### config.mk
export PLATFORM = ihp-sg13g2
export DESIGN_NAME = tacho_scheduler
export DESIGN_NICKNAME = d
export VERILOG_FILES = /design/src/rtl/tacho_scheduler.sv
export SDC_FILE = /design/constraint.sdc
export NUM_CORES = 1
export LEC_CHECK = 0
export ABC_AREA = 1
export ABC_CLOCK_PERIOD_IN_PS = 6800
export BUFFER_PORTS_ARGS = -buffer_cell sg13g2_buf_2
export CAP_MARGIN = 0
export CORE_AREA = 22 22 235 238
export CTS_BUF_LIST = sg13g2_buf_8
export DETAILED_ROUTE_END_ITERATION = 12
export DIE_AREA = 0 0 257 260
export PLACE_DENSITY = 0.83
export SYNTH_ARGS = -nofsm -noshare
export SYNTH_HDL_FRONTEND = slang
export SYNTH_SLANG_ARGS = --single-unit
### constraint.sdc
create_clock -name clk -period 6.8 [get_ports clk]
set_input_delay 0 -clock clk [delete_from_list [all_inputs] [get_ports clk]]
set_output_delay 0 -clock clk [all_outputs]
set_load 0.03 [all_outputs]
### src/rtl/tacho_scheduler.sv
// Periodic tachometer sampling sequencer: strobes each channel, captures its signed delta,
// accumulates position and streams {ch, delta, pos}. Define STALL_DETECT_EN for per-channel stall flags.
module tacho_scheduler #(
    parameter int unsigned NCH        = 4,
    parameter int unsigned CNT_W      = 32,
    parameter int unsigned PER_W      = 24,
    parameter int unsigned STROBE_LEN = 4,
    parameter int unsigned SETTLE_LEN = 4
) (
    input  logic                 clk,
    input  logic                 reset,
    input  logic                 enable,
    input  logic [PER_W-1:0]     period,
    output logic [NCH-1:0]       tach_read,
    input  logic [NCH*CNT_W-1:0] tach_cnt,
    output logic                 out_valid,
    input  logic                 out_ready,
    output logic [2:0]           out_ch,
    output logic [CNT_W-1:0]     out_delta,
    output logic [CNT_W-1:0]     out_pos,
    input  logic [NCH-1:0]       pos_clr,
    output logic                 overrun,
    input  logic                 overrun_clr
`ifdef STALL_DETECT_EN
    ,
    input  logic [7:0]           stall_limit,
    output logic [NCH-1:0]       stall
`endif
);

    localparam int unsigned CH_W   = 3;
    localparam int unsigned PH_MAX = (STROBE_LEN > SETTLE_LEN) ? STROBE_LEN : SETTLE_LEN;
    localparam int unsigned PH_W   = $clog2(PH_MAX + 1);

    typedef enum logic [2:0] {IDLE, STROBE, SETTLE, CAPTURE, OUTPUT} state_t;

    state_t           state, state_nxt;
    logic [CH_W-1:0]  ch, ch_nxt;
    logic [PH_W-1:0]  ph, ph_nxt;
    logic [PER_W-1:0] timer, timer_nxt;
    logic             run, tick, capture;

    logic [NCH-1:0]   tach_read_nxt;
    logic             out_valid_nxt;
    logic [CH_W-1:0]  out_ch_nxt;
    logic [CNT_W-1:0] out_delta_nxt, out_pos_nxt;
    logic             overrun_nxt;

    logic [CNT_W-1:0] pos     [NCH];
    logic [CNT_W-1:0] pos_nxt [NCH];
    logic [CNT_W-1:0] delta, pos_sel, pos_sum;
    logic             clr_sel;

    // Sample-period timer; wraps modulo 2^PER_W if period is lowered below the current count
    always_comb begin
        run       = enable && (period != '0);
        tick      = run && (timer == period - PER_W'(1));
        timer_nxt = '0;
        if (run && !tick) begin
            timer_nxt = timer + PER_W'(1);
        end
    end

    // Current channel's count slice and its post-capture position (clear applies before add)
    always_comb begin
        delta   = '0;
        pos_sel = '0;
        clr_sel = 1'b0;
        for (int unsigned i = 0; i < NCH; i++) begin
            if (ch == CH_W'(i)) begin
                delta   = tach_cnt[i*CNT_W +: CNT_W];
                pos_sel = pos[i];
                clr_sel = pos_clr[i];
            end
        end
        pos_sum = (clr_sel ? '0 : pos_sel) + delta;
    end

    always_comb begin
        state_nxt     = state;
        ch_nxt        = ch;
        ph_nxt        = ph;
        capture       = 1'b0;
        out_valid_nxt = out_valid;
        out_ch_nxt    = out_ch;
        out_delta_nxt = out_delta;
        out_pos_nxt   = out_pos;

        case (state)
            IDLE: begin
                if (tick) begin
                    state_nxt = STROBE;
                    ch_nxt    = '0;
                    ph_nxt    = '0;
                end
            end
            STROBE: begin
                if (ph == PH_W'(STROBE_LEN - 1)) begin
                    state_nxt = SETTLE;
                    ph_nxt    = '0;
                end else begin
                    ph_nxt = ph + PH_W'(1);
                end
            end
            SETTLE: begin
                if (ph == PH_W'(SETTLE_LEN - 1)) begin
                    state_nxt = CAPTURE;
                    ph_nxt    = '0;
                end else begin
                    ph_nxt = ph + PH_W'(1);
                end
            end
            CAPTURE: begin
                capture       = 1'b1;
                out_valid_nxt = 1'b1;
                out_ch_nxt    = ch;
                out_delta_nxt = delta;
                out_pos_nxt   = pos_sum;
                state_nxt     = OUTPUT;
            end
            OUTPUT: begin
                if (out_ready) begin
                    out_valid_nxt = 1'b0;
                    if (ch == CH_W'(NCH - 1)) begin
                        state_nxt = IDLE;
                    end else begin
                        ch_nxt    = ch + CH_W'(1);
                        ph_nxt    = '0;
                        state_nxt = STROBE;
                    end
                end
            end
            default: state_nxt = IDLE;
        endcase

        // Strobe is a function of the next state so it is high for exactly the STROBE cycles
        tach_read_nxt = '0;
        for (int unsigned i = 0; i < NCH; i++) begin
            tach_read_nxt[i] = (state_nxt == STROBE) && (ch_nxt == CH_W'(i));
        end

        // A tick that cannot start a round is dropped and flagged; set beats clear
        overrun_nxt = overrun;
        if (tick && (state != IDLE)) begin
            overrun_nxt = 1'b1;
        end else if (overrun_clr) begin
            overrun_nxt = 1'b0;
        end
    end

    always_comb begin
        for (int unsigned i = 0; i < NCH; i++) begin
            pos_nxt[i] = pos_clr[i] ? '0 : pos[i];
            if (capture && (ch == CH_W'(i))) begin
                pos_nxt[i] = pos_sum;
            end
        end
    end

    always_ff @(posedge clk) begin
        if (reset) begin
            state     <= IDLE;
            ch        <= '0;
            ph        <= '0;
            timer     <= '0;
            tach_read <= '0;
            out_valid <= 1'b0;
            out_ch    <= '0;
            out_delta <= '0;
            out_pos   <= '0;
            overrun   <= 1'b0;
            for (int unsigned i = 0; i < NCH; i++) begin
                pos[i] <= '0;
            end
        end else begin
            state     <= state_nxt;
            ch        <= ch_nxt;
            ph        <= ph_nxt;
            timer     <= timer_nxt;
            tach_read <= tach_read_nxt;
            out_valid <= out_valid_nxt;
            out_ch    <= out_ch_nxt;
            out_delta <= out_delta_nxt;
            out_pos   <= out_pos_nxt;
            overrun   <= overrun_nxt;
            for (int unsigned i = 0; i < NCH; i++) begin
                pos[i] <= pos_nxt[i];
            end
        end
    end

`ifdef STALL_DETECT_EN
    logic [7:0]     stall_cnt     [NCH];
    logic [7:0]     stall_cnt_nxt [NCH];
    logic [NCH-1:0] stall_nxt;

    // Saturating run length of zero-delta captures per channel
    always_comb begin
        for (int unsigned i = 0; i < NCH; i++) begin
            stall_cnt_nxt[i] = pos_clr[i] ? '0 : stall_cnt[i];
            if (capture && (ch == CH_W'(i))) begin
                if (delta != '0) begin
                    stall_cnt_nxt[i] = '0;
                end else if (stall_cnt_nxt[i] != 8'hFF) begin
                    stall_cnt_nxt[i] = stall_cnt_nxt[i] + 8'd1;
                end
            end
            stall_nxt[i] = (stall_limit != '0) && (stall_cnt_nxt[i] >= stall_limit);
        end
    end

    always_ff @(posedge clk) begin
        if (reset) begin
            stall <= '0;
            for (int unsigned i = 0; i < NCH; i++) begin
                stall_cnt[i] <= '0;
            end
        end else begin
            stall <= stall_nxt;
            for (int unsigned i = 0; i < NCH; i++) begin
                stall_cnt[i] <= stall_cnt_nxt[i];
            end
        end
    end
`endif

endmodule

==> metrics.md <==
| Metric | Value |
|---|---|
| Part of the power in combinational logic | 5.3% |
| Synth warn | 1 |
| Synth cell count leaders | nand2_1 (347), dfrbpq_1 (234), a21oi_1 (202) |
| Most used cell, CP | nand2_2 |
| CTS tree | done |
| Vias per inst | 5.808 |
| Max Root-Sink Buffers | 3 |
| Starting Density | 54.67% |
| Worst slew pin tran | 440.3 ps |
| Nets@finish | 2368 |
| Clock transition at the registers of the reported paths | 30 ps |
| CTS Buf Count | 39 |
| Vias in the first global route | 12950 |
| Max-cap violation count | 0 |
| Post-synth top flop | dfrbpq_1 |
| Die H | 260 um |
| Layout cell share with drive strength beyond 1 | 18.21% |
| Detailed Route WL | 57490 um |
| Most common cell in the netlist | nand2_1 |
| Crit-path max FO | 8 |
| Post-detail-place hpwl | 46210 um |
| Gpl congestion | 0.5723 |
| Initial antenna violation count | 0 |
| Hold Crit Class | input pin to flip-flop |
| Simple-gate share of the synthesized area | 23.95% |
| Int Power | 2.367 mW |
| Setup Skew | 6.514 ps |
| Max-slew headroom | 82.44% |
| Area fraction of the dominant cell type after synthesis | 46.59% |
| Synth area leaders | dfrbpq_1 (47%), nand2_1 (10%), a21oi_1 (7.4%) |
| IO buf count | 233 |
| Depth of the CTS H-tree | 3 |
| Status | finished clean |
| Req. time, crit path | 6950 ps |
| # clock sinks | 234 |
| Peak VDD IR | 1.811 mV |
| Skew-Pair Late Insertion Delay | 280 ps |
| Drt first pass iters | 4 |
| Grt total ovfl | 0 |
| Avg Cell Area, Syn | 14.68 um2 |
| Sequential share of power | 66.0% |
| Largest net degree at the start of global routing | 9 |
| Fin. max-slew vios | 0 |
| Clock power share | 28.6% |
| Num rows | 56 |
| Horizontal die dimension | 257 um |
| Cell Pwr Density | 96.75 nW/um2 |
| Final Cycle Share | 64.85% |
| Sw Ratio | 16.15% |
| RSZ-0062 raised after global routing | false |
| Pins over their fanout limit | 0 |
| Tapcells inserted | 0 |
| Final setup vio count | 0 |
| Largest family of logic cells by synthesized area | simple AND/OR/NAND/NOR gates |
| Setup bufs post-CTS | 0 |
| Post-synthesis xor/xnor area fraction | 2.419% |
| Sequential fraction of the synthesis area | 46.59% |
| Root Driver | buf_8 |
| First-pass GRT wire length | 88320 um |
| Wire length per cell | 26.04 um |
| WL Metal2 | 30330 um |
| Final ANT Viol Nets | 0 |
| DRC | 0 |
| Kind of critical path | flip-flop to flip-flop |
| Leak | 1109 nW |
| IO Count | 234 |
| Psw | 0.4560 mW |
| Crit end category | flip-flop |
| Overall Power | 2.824 mW |
| Metal3 wire length | 25150 um |
| Post-synth top area cell | dfrbpq_1 |
| Crit-path max cell delay | 390 ps |
| Core Region | 45010 um2 |
| Max frequency | 226.8 MHz |
| Crit-path slowest cell | nor3_2 |
| Vias | 12830 |
| Cell variety after synth | 39 |
| # diodes | 0 |
| Die area | 66820 um2 |
| Synthesis-stage register bit count | 234 |
| Hold Path Stages | 3 |
| Metal4 WL | 1995 um |
| CP Launch Type | flip-flop |
| Worst Path Arrival | 4560 ps |
| Setup tns final | 0 ps |
| GRT Resource Usage Total | 11.07% |
| Fin. Hold Viols | 0 |
| Post-synthesis compound-gate area fraction | 18.86% |
| Area grow syn2layout | 18.63% |
| Min Clock Period, post-route | 4409 ps |
| Starting DRC count in detailed routing | 721 |
| Multiplexer area fraction after synthesis | 0% |
| Post-synthesis cell area | 24610 um2 |
| R2R cell count | 36 |
| Post-Syn Instances | 1676 |
-- critical path, delay by kind of cell (launching register included) --
family / cells / cell delay [ps]
flops: 1 / 310
simple gates: 29 / 2710
compound gates: 2 / 170
buf+inv: 4 / 910
xor+xnor: 1 / 180
-- through the flow --
stage / worst slack [ps] / instance area, um2 / hold WS, ps / utilization, % / std cells
after floorplan: 3795 / 26300 / 129.7 / - / 1909
after global placement: 2727 / 28040 / 179.9 / 62.30 / 2156
after global routing: 2000 / 29190 / 4.822 / 64.85 / 2208
final: 2391 / 29190 / 13.81 / 64.85 / 2208
after CTS: 2455 / 29180 / 0.2452 / 64.82 / 2207
after detailed placement: 2473 / 28040 / 178.2 / 62.30 / 2156
-- kinds of logic (layout without fill, tap and decap cells) --
group	Yosys count	count (layout)
AO/OA/AOI/OAI	458	458
XOR/XNOR	41	41
buffers and inverters	231	530
flip-flops	234	234
other	1	234
AND/OR/NAND/NOR	711	711
-- cell type report --
class                   count  area, um2
clock buffers              41      967.1
clock inverters             1      18.14
fillers                  2396      15820
inverters                 115      691.3
multi-input cells        1210      11130
flip-flops and latches    234      11460
tie cells                 234       1698
repair buffers            373       3221
-- metal layers --
layer | GRT usage [%] | vias to the layer above | part of all wire [%]
Metal1 | - | 6619 | -
Metal2 | 27.79 | 5851 | 53
Metal3 | 17.35 | 353 | 44
Metal4 | 0.1800 | 2 | 3.5
Metal5 | 0 | - | 0.030
-- what timing repair did --
action / in CTS / in global routing
hold buffers: 9 / 1
endpoints found under the hold margin: 9 / 1
gates resized for setup: 0 / 0
endpoints found under the setup margin: 0 / 0
-- power by group through the flow --
stage	clock (mW)	combinational (mW)	sequential, mW
2_1_floorplan	0	0.0889	1.89
3_3_place_gp	0	0.139	1.88
3_5_place_dp	0	0.142	1.88
4_1_cts	0.811	0.146	1.87
5_1_grt	0.859	0.166	1.86
6_report	0.809	0.150	1.87
-- final timing paths --
check	start	end	slack, ps
max	ch[2]	pos[3][29]	2390
min	tach_cnt[110]	out_delta[14]	10
max reg2reg	ch[2]	pos[3][29]	2390
min reg2reg	ph[2]	ph[2]	290
-- cell usage in the layout, fill, tap and decap left out, drive strengths merged --
master / n
and2: 29
o21ai: 83
xor2: 6
nor2: 137
nand4: 3
nand2b: 15
a21o: 41
a21oi: 212
inv: 116
tiehi: 234
or2: 3
xnor2: 35
a22oi: 104
buf: 404
nand3: 37
nand3b: 3
a221oi: 18
and3: 1
dlygate4sd3: 10
nor4: 6
nor3: 39
nor2b: 29
nand2: 409
dfrbpq: 234
-- registers in the layout, summed over array words and instances, names as in the netlist --
name and cells:
ph 3, ch 3, out_pos 32, state 3, out_delta 32, pos 128
tach_read 4, timer 24, overrun 1, out_ch 3, out_valid 1
Power figures use the tool's default switching activity.
